File: config.mk
export PLATFORM = ihp-sg13g2
export DESIGN_NAME = varint_decode_push_flat
export DESIGN_NICKNAME = d
export VERILOG_FILES = /design/src/rtl/varint_decode_push_if.sv /design/src/rtl/varint_decode_push.sv /design/src/flat_wrapper.sv
export SDC_FILE = /design/constraint.sdc
export NUM_CORES = 1
export LEC_CHECK = 0
export ABC_AREA = 1
export BUFFER_PORTS_ARGS = -buffer_cell sg13g2_buf_2
export CORE_ASPECT_RATIO = 1.75
export CORE_MARGIN = 24
export CORE_UTILIZATION = 59
export DETAILED_ROUTE_END_ITERATION = 7
export PLACE_DENSITY = 0.82
export SYNTH_ARGS = -nofsm -noshare
export SYNTH_HDL_FRONTEND = slang
export SYNTH_SLANG_ARGS = --single-unit
export TNS_END_PERCENT = 1
File: constraint.sdc
create_clock -name clk -period 2.2 [get_ports clk]
set_input_delay 0.55 -clock clk [delete_from_list [all_inputs] [get_ports clk]]
set_output_delay 0.55 -clock clk [all_outputs]
set_load 0.02 [all_outputs]
File: src/rtl/varint_decode_push_if.sv
// Handshake bundle between the byte-stream splitter, varint_decode_push and the varint_out FIFO write port.
// With VARINT_ZIGZAG_EN defined the bundle also carries zigzag_mode.
interface varint_decode_push_if #(
    parameter int DATA_WIDTH = 64
);
    logic                  byte_valid;
    logic [7:0]            byte_data;
    logic                  byte_accepted;
    logic                  varint_out_fifo_full;
    logic                  varint_out_push;
    logic [DATA_WIDTH-1:0] varint_out_data;
    logic [3:0]            varint_out_len;
    logic                  varint_error;

`ifdef VARINT_ZIGZAG_EN
    logic                  zigzag_mode;

    modport master (
        output byte_valid, byte_data, varint_out_fifo_full, zigzag_mode,
        input  byte_accepted, varint_out_push, varint_out_data, varint_out_len, varint_error
    );

    modport slave (
        input  byte_valid, byte_data, varint_out_fifo_full, zigzag_mode,
        output byte_accepted, varint_out_push, varint_out_data, varint_out_len, varint_error
    );
`else
    modport master (
        output byte_valid, byte_data, varint_out_fifo_full,
        input  byte_accepted, varint_out_push, varint_out_data, varint_out_len, varint_error
    );

    modport slave (
        input  byte_valid, byte_data, varint_out_fifo_full,
        output byte_accepted, varint_out_push, varint_out_data, varint_out_len, varint_error
    );
`endif
endinterface

File: src/rtl/varint_decode_push.sv
// Decodes a protobuf base-128 varint byte stream and pushes one varint_out FIFO entry per varint.
// Optional macro VARINT_ZIGZAG_EN adds zigzag_mode for sint32/sint64 decoding of the pushed value.
module varint_decode_push #(
    parameter int DATA_WIDTH = 64,
    parameter int MAX_BYTES  = 10
) (
    input logic                 clk,
    input logic                 reset,
    varint_decode_push_if.slave bus
);
    // One spare group of headroom so the overflow slice is never empty.
    localparam int EXT_W = 7 * MAX_BYTES + 7;

    typedef enum logic [1:0] {INIT, V_ACCUM, V_PUSH, V_ERROR} state_t;

    state_t                state_q, state_d;
    logic [DATA_WIDTH-1:0] acc_q, acc_d;
    logic [DATA_WIDTH-1:0] data_q, data_d;
    logic [3:0]            cnt_q, cnt_d;
    logic [3:0]            len_q, len_d;
    logic                  err_q, err_d;
    logic                  ended_q, ended_d;

    logic [EXT_W-1:0]      ext;
    logic [DATA_WIDTH-1:0] acc_sum;
    logic [DATA_WIDTH-1:0] zz_value;
    logic                  overflow;
    logic                  last_idx;
    logic                  zig_sel;

`ifdef VARINT_ZIGZAG_EN
    assign zig_sel = bus.zigzag_mode;
`else
    assign zig_sel = 1'b0;
`endif

    assign ext      = EXT_W'(bus.byte_data[6:0]) << (7 * cnt_q);
    assign overflow = |ext[EXT_W-1:DATA_WIDTH];
    assign acc_sum  = acc_q | ext[DATA_WIDTH-1:0];
    assign last_idx = (cnt_q == 4'(MAX_BYTES - 1));
    assign zz_value = (acc_sum >> 1) ^ {DATA_WIDTH{acc_sum[0]}};

    // An overflow on a terminating byte has nothing left to drain, so the error
    // cycle must not swallow the first byte of the next varint.
    assign bus.byte_accepted   = (state_q == V_ACCUM) || ((state_q == V_ERROR) && !ended_q);
    assign bus.varint_out_push = (state_q == V_PUSH) && !bus.varint_out_fifo_full;
    assign bus.varint_out_data = data_q;
    assign bus.varint_out_len  = len_q;
    assign bus.varint_error    = err_q;

    always_comb begin
        state_d = state_q;
        acc_d   = acc_q;
        cnt_d   = cnt_q;
        data_d  = data_q;
        len_d   = len_q;
        err_d   = 1'b0;
        ended_d = ended_q;
        unique case (state_q)
            INIT: begin
                state_d = V_ACCUM;
            end
            V_ACCUM: begin
                if (bus.byte_valid) begin
                    if (overflow) begin
                        state_d = V_ERROR;
                        err_d   = 1'b1;
                        ended_d = !bus.byte_data[7];
                    end else if (!bus.byte_data[7]) begin
                        data_d  = zig_sel ? zz_value : acc_sum;
                        len_d   = cnt_q + 4'd1;
                        state_d = V_PUSH;
                    end else if (last_idx) begin
                        state_d = V_ERROR;
                        err_d   = 1'b1;
                        ended_d = 1'b0;
                    end else begin
                        acc_d = acc_sum;
                        cnt_d = cnt_q + 4'd1;
                    end
                end
            end
            V_PUSH: begin
                if (!bus.varint_out_fifo_full) begin
                    acc_d   = '0;
                    cnt_d   = '0;
                    state_d = V_ACCUM;
                end
            end
            V_ERROR: begin
                if (ended_q || (bus.byte_valid && !bus.byte_data[7])) begin
                    acc_d   = '0;
                    cnt_d   = '0;
                    ended_d = 1'b0;
                    state_d = V_ACCUM;
                end
            end
            default: begin
                state_d = INIT;
            end
        endcase
    end

    always_ff @(posedge clk) begin
        if (reset) begin
            state_q <= INIT;
            acc_q   <= '0;
            data_q  <= '0;
            cnt_q   <= '0;
            len_q   <= '0;
            err_q   <= 1'b0;
            ended_q <= 1'b0;
        end else begin
            state_q <= state_d;
            acc_q   <= acc_d;
            data_q  <= data_d;
            cnt_q   <= cnt_d;
            len_q   <= len_d;
            err_q   <= err_d;
            ended_q <= ended_d;
        end
    end
endmodule
File: src/flat_wrapper.sv
// flat-port wrapper written by rule: the top's interface ports become plain ports
module varint_decode_push_flat 
#(
    parameter int DATA_WIDTH = 64,
    parameter int MAX_BYTES  = 10
)
  (clk, reset, bus_byte_valid, bus_byte_data, bus_varint_out_fifo_full, bus_byte_accepted, bus_varint_out_push, bus_varint_out_data, bus_varint_out_len, bus_varint_error);
  varint_decode_push_if #(.DATA_WIDTH(DATA_WIDTH)) bus_i ();
  input logic clk;
  input logic reset;
  input wire logic [$bits(bus_i.byte_valid)-1:0] bus_byte_valid;
  input wire logic [$bits(bus_i.byte_data)-1:0] bus_byte_data;
  input wire logic [$bits(bus_i.varint_out_fifo_full)-1:0] bus_varint_out_fifo_full;
  output wire logic [$bits(bus_i.byte_accepted)-1:0] bus_byte_accepted;
  output wire logic [$bits(bus_i.varint_out_push)-1:0] bus_varint_out_push;
  output wire logic [$bits(bus_i.varint_out_data)-1:0] bus_varint_out_data;
  output wire logic [$bits(bus_i.varint_out_len)-1:0] bus_varint_out_len;
  output wire logic [$bits(bus_i.varint_error)-1:0] bus_varint_error;
  assign bus_i.byte_valid = bus_byte_valid;
  assign bus_i.byte_data = bus_byte_data;
  assign bus_i.varint_out_fifo_full = bus_varint_out_fifo_full;
  assign bus_byte_accepted = bus_i.byte_accepted;
  assign bus_varint_out_push = bus_i.varint_out_push;
  assign bus_varint_out_data = bus_i.varint_out_data;
  assign bus_varint_out_len = bus_i.varint_out_len;
  assign bus_varint_error = bus_i.varint_error;
  varint_decode_push #(.DATA_WIDTH(DATA_WIDTH), .MAX_BYTES(MAX_BYTES)) u_core (.clk(clk), .reset(reset), .bus(bus_i));
endmodule
==> impl_metrics.env, run 1 <==
export IMPL_status="finished, violations left"
export IMPL_violations="max-fanout violations"
export IMPL_critical_path_startpoint_type="register"
export IMPL_start_util_pct=60.0
export IMPL_fill_cells=1123
export IMPL_ys_types=25
export IMPL_synthCells=986
export IMPL_fin_area_um2=17300
export IMPL_finalHoldViolCount=0
export IMPL_metal2_length_mm=15.0
export IMPL_fin_ws_ps=308
export IMPL_ys_warn_count=1
export IMPL_hpwlAfterDp_mm=22.8
export IMPL_drv_fanout=1
export IMPL_avgSynthCellArea_um2=14.1
export IMPL_place_gp_congestion=0.540
export IMPL_wl_per_cell_um=22.3
export IMPL_ys_seq_elements=140
export IMPL_diodes=0
export IMPL_drive_above_1_share_pct=14.7
export IMPL_overflow=0
export IMPL_numCtsBuffers=49
export IMPL_placed_area_um2=15700
export IMPL_required_ps=2430
export IMPL_die_area_um2=41200
export IMPL_worstSetupPathType="register to register"
export IMPL_chipHeight_um=251
export IMPL_via_count=7230
export IMPL_pwr_density_cell_nw_per_um2=480
export IMPL_taps=0
export IMPL_grt_pass1_wl_mm=45.9
export IMPL_holdBufCountCts=0
export IMPL_utilization_pct=74.6
export IMPL_hold_slack_ps=304
export IMPL_cts_repair_resized=0
export IMPL_fmax_mhz=528
export IMPL_synthTopCellsByCount="nand2_1, nor2_1, dfrbpq_1"
export IMPL_layout_nets=1316
export IMPL_yosys_area_top_type="dfrbpq_1"
export IMPL_setup_tns_ps=0
export IMPL_hold_path_class="register to register"
export IMPL_cts_tree="built"
export IMPL_ant_nets=0
export IMPL_period_share_pct=86.0
export IMPL_cp_arrival_ps=2130
export IMPL_syn2layout_area_growth_pct=24.3
export IMPL_drv_slew=0
export IMPL_pin_count=83
export IMPL_drv_cap=0
export IMPL_tightest_slew_ps=274
export IMPL_skew_ps=8.24
export IMPL_die_w_um=164
export IMPL_fin_crit_ps=1890
export IMPL_routed_wirelength_mm=29.3
export IMPL_drt_iter0_markers=592
export IMPL_instances_no_fill=1314
export IMPL_finalPower_mw=8.30
export IMPL_drc=0
export IMPL_rows=53
export IMPL_first_pass_iters=4
export IMPL_rsz0062_at_grt="false"
export IMPL_cts_buffer_depth=3
export IMPL_wl_metal4_mm=2.41
export IMPL_leakagePower_nw=473
export IMPL_via_per_inst=5.50
export IMPL_insertion_delay_ps=370
export IMPL_grt_usage_pct=9.83
export IMPL_crit_fanout=8
export IMPL_synth_main_ff_cell="dfrbpq_1"
export IMPL_io_buffer_count=82
export IMPL_dp_slack_ps=113
export IMPL_max_slew_margin_pct=89.1
export IMPL_synthesis_area_um2=13900
export IMPL_dp_cells=1253
export IMPL_cts_setup_buffers=0
export IMPL_clock_sinks=140
export IMPL_synth_area_leaders="dfrbpq_1, nand2_1, nor2_1"
export IMPL_finalSetupViolCount=0
export IMPL_cts_max_level=5
export IMPL_dr_wl_metal3_mm=11.9
export IMPL_grt_max_degree=17
export IMPL_core_area_um2=23200
export IMPL_ir_worst_vdd_uv=7490
export IMPL_antenna_found_initial=0
export IMPL_path_clk_slew_ps=30
export IMPL_cts_root_buffer="buf_8"
export IMPL_ys_seq_area_share_pct=49.3
export IMPL_grt_pass1_vias=7078
export IMPL_synth_most_common_cell="nand2_1"
export IMPL_synth_top_cell_area_share_pct=49.3
export IMPL_end_kind="register"
==> worst max-delay path, cell delays in order, from the launching register on <==
cell and delay [ps]:
dfrbpq_1 220, inv_2 50, nor2_2 120, buf_1 170, o21ai_1 80, nand2_1 40, nor2_1 40, nand2_2 40
nand2_2 60, and2_1 90, nand3_1 70, buf_1 200, buf_1 200, buf_1 200, nor2_1 60, nor3_1 100
==> routing by layer <==
metal,GRT usage [%],share of wire [%],vias up
Metal5,0,0.18,-
Metal4,0.724,8.2,8
Metal3,13.7,40,313
Metal2,26.3,51,3192
Metal1,-,-,3717
==> sequential cells by signal, indices dropped and copies added (netlist names) <==
signal / flops
u_core.acc_q: 64
u_core.bus.varint_out_data: 64
u_core.bus.varint_out_len: 4
u_core.cnt_q: 4
u_core.state_q: 2
u_core.bus.varint_error: 1
u_core.ended_q: 1
==> path summary, 6_finish.rpt <==
check	to	from	depth (start not counted)	slack [ps]
worst max-delay path	u_core.bus.varint_out_data[19]	u_core.cnt_q[1]	15	310
worst min-delay path	u_core.bus.varint_out_data[0]	u_core.bus.varint_out_data[0]	2	300
worst max register to register	u_core.bus.varint_out_data[19]	u_core.cnt_q[1]	15	310
worst min register to register	u_core.bus.varint_out_data[0]	u_core.bus.varint_out_data[0]	2	300
==> cells in the final DEF, fill, tap and decap left out, drive strengths merged <==
cell type  Yosys  layout
o21ai         62      62
nor2         151     151
nand2        241     241
inv           85      97
and2           1       1
xnor2          1       1
a21o           1       1
buf           70     247
nand4          2       2
nor2b         68      68
nand3         87      87
tiehi          1     140
and3           1       1
dfrbpq       140     140
nor3          71      71
a21oi          4       4
==> cells by family (layout without fill, tap and decap cells) <==
| kind of cell | Yosys count | in the layout | synth area share (%) |
|---|---|---|---|
| simple gates | 622 | 622 | 36.8 |
| buf+inv | 155 | 344 | 9.29 |
| other cells | 1 | 140 | 0.0522 |
| flops | 140 | 140 | 49.3 |
| xor+xnor | 1 | 1 | 0.104 |
| compound gates | 67 | 67 | 4.40 |
==> power breakdown <==
part	internal (mW)	switching, mW
Combinational	0.502	0.810
Clock	2.17	0.946
Sequential	3.81	0.0611
==> layout make-up <==
type,instances,area (um2),share of cell area [%]
multi-input combinational,690,5750,33.3
clock inverter,12,65.3,0.378
sequential,140,6860,39.7
inverter,85,477,2.76
clock buffer,49,1500,8.70
tie,140,1020,5.88
timing repair buffer,198,1620,9.36
Power figures use the tool's default switching activity.
==> inputs of run 2 (changes only) <==
--- a/config.mk
+++ b/config.mk
@@ -6,12 +6,12 @@
 export NUM_CORES = 1
 export LEC_CHECK = 0
 export ABC_AREA = 1
+export ABC_CLOCK_PERIOD_IN_PS = 2200
 export BUFFER_PORTS_ARGS = -buffer_cell sg13g2_buf_2
 export CORE_ASPECT_RATIO = 1.75
 export CORE_MARGIN = 24
-export CORE_UTILIZATION = 59
+export CORE_UTILIZATION = 45
 export DETAILED_ROUTE_END_ITERATION = 7
-export PLACE_DENSITY = 0.82
 export SYNTH_ARGS = -nofsm -noshare
 export SYNTH_HDL_FRONTEND = slang
 export SYNTH_SLANG_ARGS = --single-unit
==> impl_metrics.env, run 2 (synthesis results as in run 1) <==
export IMPL_taps=0
export IMPL_drv_fanout=1
export IMPL_setup_tns_ps=0
export IMPL_fill_cells=1769
export IMPL_grt_pass1_vias=6936
export IMPL_pin_count=83
export IMPL_critical_path_startpoint_type="register"
export IMPL_violations="max-fanout violations"
export IMPL_finalSetupViolCount=0
export IMPL_cts_buffer_depth=3
export IMPL_cts_setup_buffers=0
export IMPL_die_w_um=181
export IMPL_slowest_delay_ps=220
export IMPL_leakagePower_nw=876
export IMPL_drt_iter0_markers=419
export IMPL_ant_nets=0
export IMPL_hold_path_class="register to register"
export IMPL_p_seq_share_pct=46.6
export IMPL_instances_no_fill=1310
export IMPL_tightest_slew_ps=288
export IMPL_layout_common_cells="nand2_1, nor2_1, dfrbpq_1, tiehi, buf_1"
export IMPL_via_per_inst=5.25
export IMPL_drv_cap=0
export IMPL_syn2layout_area_growth_pct=24.3
export IMPL_place_gp_congestion=0.504
export IMPL_antenna_found_initial=0
export IMPL_skew_ps=9.30
export IMPL_path_clk_slew_ps=30
export IMPL_ir_worst_vdd_uv=5900
export IMPL_period_share_pct=85.2
export IMPL_start_util_pct=46.3
export IMPL_io_buffer_count=82
export IMPL_clock_sinks=140
export IMPL_insertion_delay_ps=370
export IMPL_crit_slowest_cell="dfrbpq_1"
export IMPL_cp_arrival_ps=2100
export IMPL_diodes=0
export IMPL_max_slew_margin_pct=88.5
export IMPL_routed_top_layer="Metal5"
export IMPL_rsz0062_at_grt="false"
export IMPL_cts_repair_resized=0
export IMPL_required_ps=2430
export IMPL_worstSetupPathType="register to register"
export IMPL_layout_nets=1312
export IMPL_fmax_mhz=534
export IMPL_drv_slew=0
export IMPL_fin_crit_ps=1870
export IMPL_end_kind="register"
export IMPL_drive_above_1_share_pct=15.2
export IMPL_chipHeight_um=281
export IMPL_cts_tree="built"
export IMPL_power_internal_mw=6.48
export IMPL_switching_power_mw=1.81
export IMPL_numCtsBuffers=49
export IMPL_grt_pass1_wl_mm=46.1
export IMPL_finalPower_mw=8.29
export IMPL_final_common_cell="nand2_1"
export IMPL_clockPowerShare_pct=37.4
export IMPL_r2r_cells=16
export IMPL_cts_max_level=5
export IMPL_wl_per_cell_um=22.9
export IMPL_drc=0
export IMPL_finalHoldViolCount=0
export IMPL_dp_cells=1249
export IMPL_status="finished, violations left"
export IMPL_overflow=0
export IMPL_whs_path_depth=2
export IMPL_hpwlAfterDp_mm=23.9
export IMPL_power_frac_comb_pct=16.0
export IMPL_wl_metal4_mm=1.63
export IMPL_grt_usage_pct=8.05
export IMPL_rows=60
export IMPL_cts_root_buffer="buf_8"
export IMPL_crit_fanout=8
export IMPL_crit_chain="inv_2 -> nor2_2 -> buf_1 -> nand2_2 -> nand2_1 -> nor2_1 -> nand2_2 -> nand2_2 -> and2_1 -> nand3_1 -> buf_1 -> buf_4 -> buf_1 -> buf_2 -> nor2_1 -> nor3_1"
export IMPL_dr_wl_metal3_mm=11.8
export IMPL_holdBufCountCts=0
export IMPL_grt_max_degree=17
export IMPL_pwr_density_cell_nw_per_um2=480
export IMPL_core_area_um2=30000
export IMPL_metal2_length_mm=16.6
export IMPL_netSwitchingFraction_pct=21.8
export IMPL_first_pass_iters=5
export IMPL_die_area_um2=50800
export IMPL_routed_wirelength_mm=30.0
export IMPL_via_count=6876
==> run 2: cell count changes in the layout (fill, tap and decap cells not counted), sizes merged <==
cell	previous run	this run
buf	247	243
==> run 2: power by group through the flow <==
stage	registers, mW	logic (mW)	clock network [mW]
finish	3.87	1.32	3.10
global route	3.88	1.48	3.26
CTS	3.87	1.33	3.13
detailed placement	3.89	1.31	0
global placement	3.89	1.31	0
floorplan	3.93	0.961	0
==> run 2: final timing paths <==
path                                        from                              to  slack (ps)
setup / recovery                 u_core.cnt_q[1]  u_core.bus.varint_out_data[50]         330
hold / removal    u_core.bus.varint_out_data[29]  u_core.bus.varint_out_data[29]         300
setup reg to reg                 u_core.cnt_q[1]  u_core.bus.varint_out_data[50]         330
hold reg to reg   u_core.bus.varint_out_data[29]  u_core.bus.varint_out_data[29]         300
==> run 2: layer usage <==
layer | up-vias | track usage (%)
Metal4 | 3 | 0.778
Metal5 | - | 0
Metal3 | 171 | 11.1
Metal2 | 2994 | 21.8
Metal1 | 3708 | -
==> run 2: through the flow <==
| step | instance area, um2 | setup WS, ps | utilization, % | hold slack [ps] |
|---|---|---|---|---|
| floorplan | 14900 | 445 | - | 277 |
| global placement | 15700 | 223 | 52.3 | 293 |
| detailed placement | 15700 | 162 | 52.3 | 295 |
| CTS | 17300 | 295 | 57.5 | 303 |
| global route | 17300 | 153 | 57.5 | 313 |
| finish | 17300 | 326 | 57.5 | 302 |
==> run 2: critical path, delay by kind of cell (launching register included) <==
family / cells / cell delay (ps)
buffers and inverters: 6 / 730
flip-flops: 1 / 220
AND/OR/NAND/NOR: 10 / 780
==> run 2: final cells by class <==
| class | instances | area (um2) | share of cell area [%] |
|---|---|---|---|
| sequential | 140 | 6860 | 39.7 |
| multi-input combinational | 690 | 5750 | 33.3 |
| timing repair buffer | 194 | 1610 | 9.34 |
| clock buffer | 49 | 1500 | 8.70 |
| tie | 140 | 1020 | 5.88 |
| inverter | 85 | 477 | 2.76 |
| clock inverter | 12 | 65.3 | 0.378 |
==> inputs of run 3 (changes only) <==
--- a/config.mk
+++ b/config.mk
@@ -8,10 +8,14 @@
 export ABC_AREA = 1
 export ABC_CLOCK_PERIOD_IN_PS = 2200
 export BUFFER_PORTS_ARGS = -buffer_cell sg13g2_buf_2
+export CELL_PAD_IN_SITES_DETAIL_PLACEMENT = 0
+export CELL_PAD_IN_SITES_GLOBAL_PLACEMENT = 1
 export CORE_ASPECT_RATIO = 1.75
 export CORE_MARGIN = 24
 export CORE_UTILIZATION = 45
+export CTS_BUF_LIST = sg13g2_buf_8
 export DETAILED_ROUTE_END_ITERATION = 7
+export PLACE_DENSITY = 0.81
 export SYNTH_ARGS = -nofsm -noshare
 export SYNTH_HDL_FRONTEND = slang
 export SYNTH_SLANG_ARGS = --single-unit
==> impl_metrics.env, run 3 (synthesis results as in run 1) <==
export IMPL_start_util_pct=46.3
export IMPL_antenna_found_initial=0
export IMPL_fill_cells=1782
export IMPL_ant_nets=0
export IMPL_wl_metal4_mm=1.27
export IMPL_grt_max_degree=17
export IMPL_drv_slew=0
export IMPL_skew_ps=6.28
export IMPL_clock_sinks=140
export IMPL_regToRegEndpoint="u_core.acc_q[27]"
export IMPL_wl_per_cell_um=23.3
export IMPL_cts_root_buffer="buf_8"
export IMPL_finalSetupViolCount=0
export IMPL_holdCritStartpoint="u_core.bus.varint_out_data[30]"
export IMPL_rows=60
export IMPL_fin_crit_ps=1810
export IMPL_violations="max-fanout violations"
export IMPL_fmax_mhz=552
export IMPL_dp_slack_ps=165
export IMPL_diodes=0
export IMPL_drt_iter0_markers=374
export IMPL_timing_rr_start="u_core.cnt_q[0]"
export IMPL_cts_repair_resized=0
export IMPL_leakagePower_nw=888
export IMPL_path_clk_slew_ps=30
export IMPL_reg2reg_slack_ps=390
export IMPL_pwr_density_cell_nw_per_um2=454
export IMPL_via_count=6964
export IMPL_tightest_slew_ps=432
export IMPL_status="finished, violations left"
export IMPL_multi_input_area_um2=5750
export IMPL_cts_tree="built"
export IMPL_slowest_delay_ps=240
export IMPL_die_area_um2=50800
export IMPL_io_buffer_count=82
export IMPL_insertion_delay_ps=300
export IMPL_die_w_um=181
export IMPL_core_area_um2=30000
export IMPL_layout_common_cells="nand2_1, nor2_1, dfrbpq_1, tiehi, buf_1"
export IMPL_syn2layout_area_growth_pct=22.1
export IMPL_drive_above_1_share_pct=15.2
export IMPL_cpMostUsedCell="nand2_2"
export IMPL_cts_setup_buffers=0
export IMPL_regArea_um2=6860
export IMPL_ir_worst_vdd_uv=24000
export IMPL_pin_count=83
export IMPL_end_kind="register"
export IMPL_critical_path_startpoint_type="register"
export IMPL_finalHoldViolCount=0
export IMPL_rsz0062_at_grt="false"
export IMPL_required_ps=2390
export IMPL_setup_tns_ps=0
export IMPL_overflow=0
export IMPL_period_share_pct=82.3
export IMPL_grt_usage_pct=8.19
export IMPL_routed_wirelength_mm=30.6
export IMPL_cp_arrival_ps=2000
export IMPL_numCtsBuffers=49
export IMPL_grt_pass1_wl_mm=47.4
export IMPL_worstSetupPathType="register to register"
export IMPL_cts_buffer_depth=3
export IMPL_layout_nets=1315
export IMPL_drv_fanout=1
export IMPL_chipHeight_um=281
export IMPL_fin_ws_ps=389
export IMPL_drc=0
export IMPL_hold_path_class="register to register"
export IMPL_holdBufCountCts=0
export IMPL_crit_chain="nor2_2 -> buf_1 -> nand2_2 -> nand2_1 -> nor2_2 -> nand2_2 -> nand2_2 -> nand4_1 -> nand2_2 -> buf_1 -> buf_1 -> nand3_1 -> nand2_1 -> nor2b_1"
export IMPL_min_to="u_core.bus.varint_out_data[30]"
export IMPL_cts_max_level=5
export IMPL_r2r_cells=14
export IMPL_whs_path_depth=2
export IMPL_via_per_inst=5.30
export IMPL_drv_cap=0
export IMPL_crit_slowest_cell="dfrbpq_1"
export IMPL_max_slew_margin_pct=82.8
export IMPL_taps=0
export IMPL_crit_fanout=8
export IMPL_final_common_cell="nand2_1"
export IMPL_place_gp_congestion=0.503
export IMPL_hpwlAfterDp_mm=24.1
export IMPL_metal2_length_mm=16.9
export IMPL_first_pass_iters=4
export IMPL_dr_wl_metal3_mm=12.4
export IMPL_grt_pass1_vias=7167
==> run 3: cell types whose count changed in the layout (fill, tap and decap cells not counted) <==
cell    previous run  this run
buf_16            16         0
buf_8             35        52
buf_1             99       101
==> run 3: per-stage QoR <==
stage	area (um2)	total power, mW	instances	hold slack, ps	utilization (%)
floorplan	14900	4.89	1125	277	-
global placement	15800	5.20	1252	294	52.4
detailed placement	15800	5.21	1252	297	52.4
CTS	17000	7.73	1313	305	56.5
global route	17000	8.02	1313	311	56.5
finish	17000	7.72	1313	301	56.5
==> run 3: worst max-delay path by stage <==
stage                           startpoint  cells after the start                             end
final                      u_core.cnt_q[0]                     14                u_core.acc_q[27]
after global routing       u_core.cnt_q[0]                     14                u_core.acc_q[27]
after global placement    bus_byte_data[4]                     13                u_core.acc_q[12]
after detailed placement  bus_byte_data[4]                     13  u_core.bus.varint_out_data[53]
after floorplan           bus_byte_data[4]                     15                u_core.acc_q[43]
after CTS                  u_core.cnt_q[0]                     14  u_core.bus.varint_out_data[53]
==> run 3: report_power, final <==
| group | switching, mW | total (mW) | internal [mW] |
|---|---|---|---|
| sequential | 0.0598 | 3.87 | 3.81 |
| combinational | 0.819 | 1.33 | 0.506 |
| clock | 0.879 | 2.52 | 1.64 |
| total | 1.76 | 7.72 | 5.96 |
==> run 3: layout make-up <==
type | count | share of cell area (%)
Sequential cell | 140 | 40.4
Multi-Input combinational cell | 690 | 33.9
Timing Repair Buffer | 197 | 9.74
Clock buffer | 49 | 6.81
Tie cell | 140 | 5.99
Inverter | 85 | 2.81
Clock inverter | 12 | 0.385
==> run 3: worst max-delay path, delay by kind of cell (launching register included) <==
kind | cells | cell delay (ps)
DFF | 1 | 240
buffers and inverters | 3 | 540
and+or+nand+nor | 11 | 900
==> run 3: metal layers <==
metal / up-vias / part of all wire, % / track usage [%]
Metal1: 3715 / - / -
Metal5: - / 0 / 0
Metal4: 0 / 4.1 / 0.465
Metal3: 152 / 41 / 11.9
Metal2: 3097 / 55 / 21.7
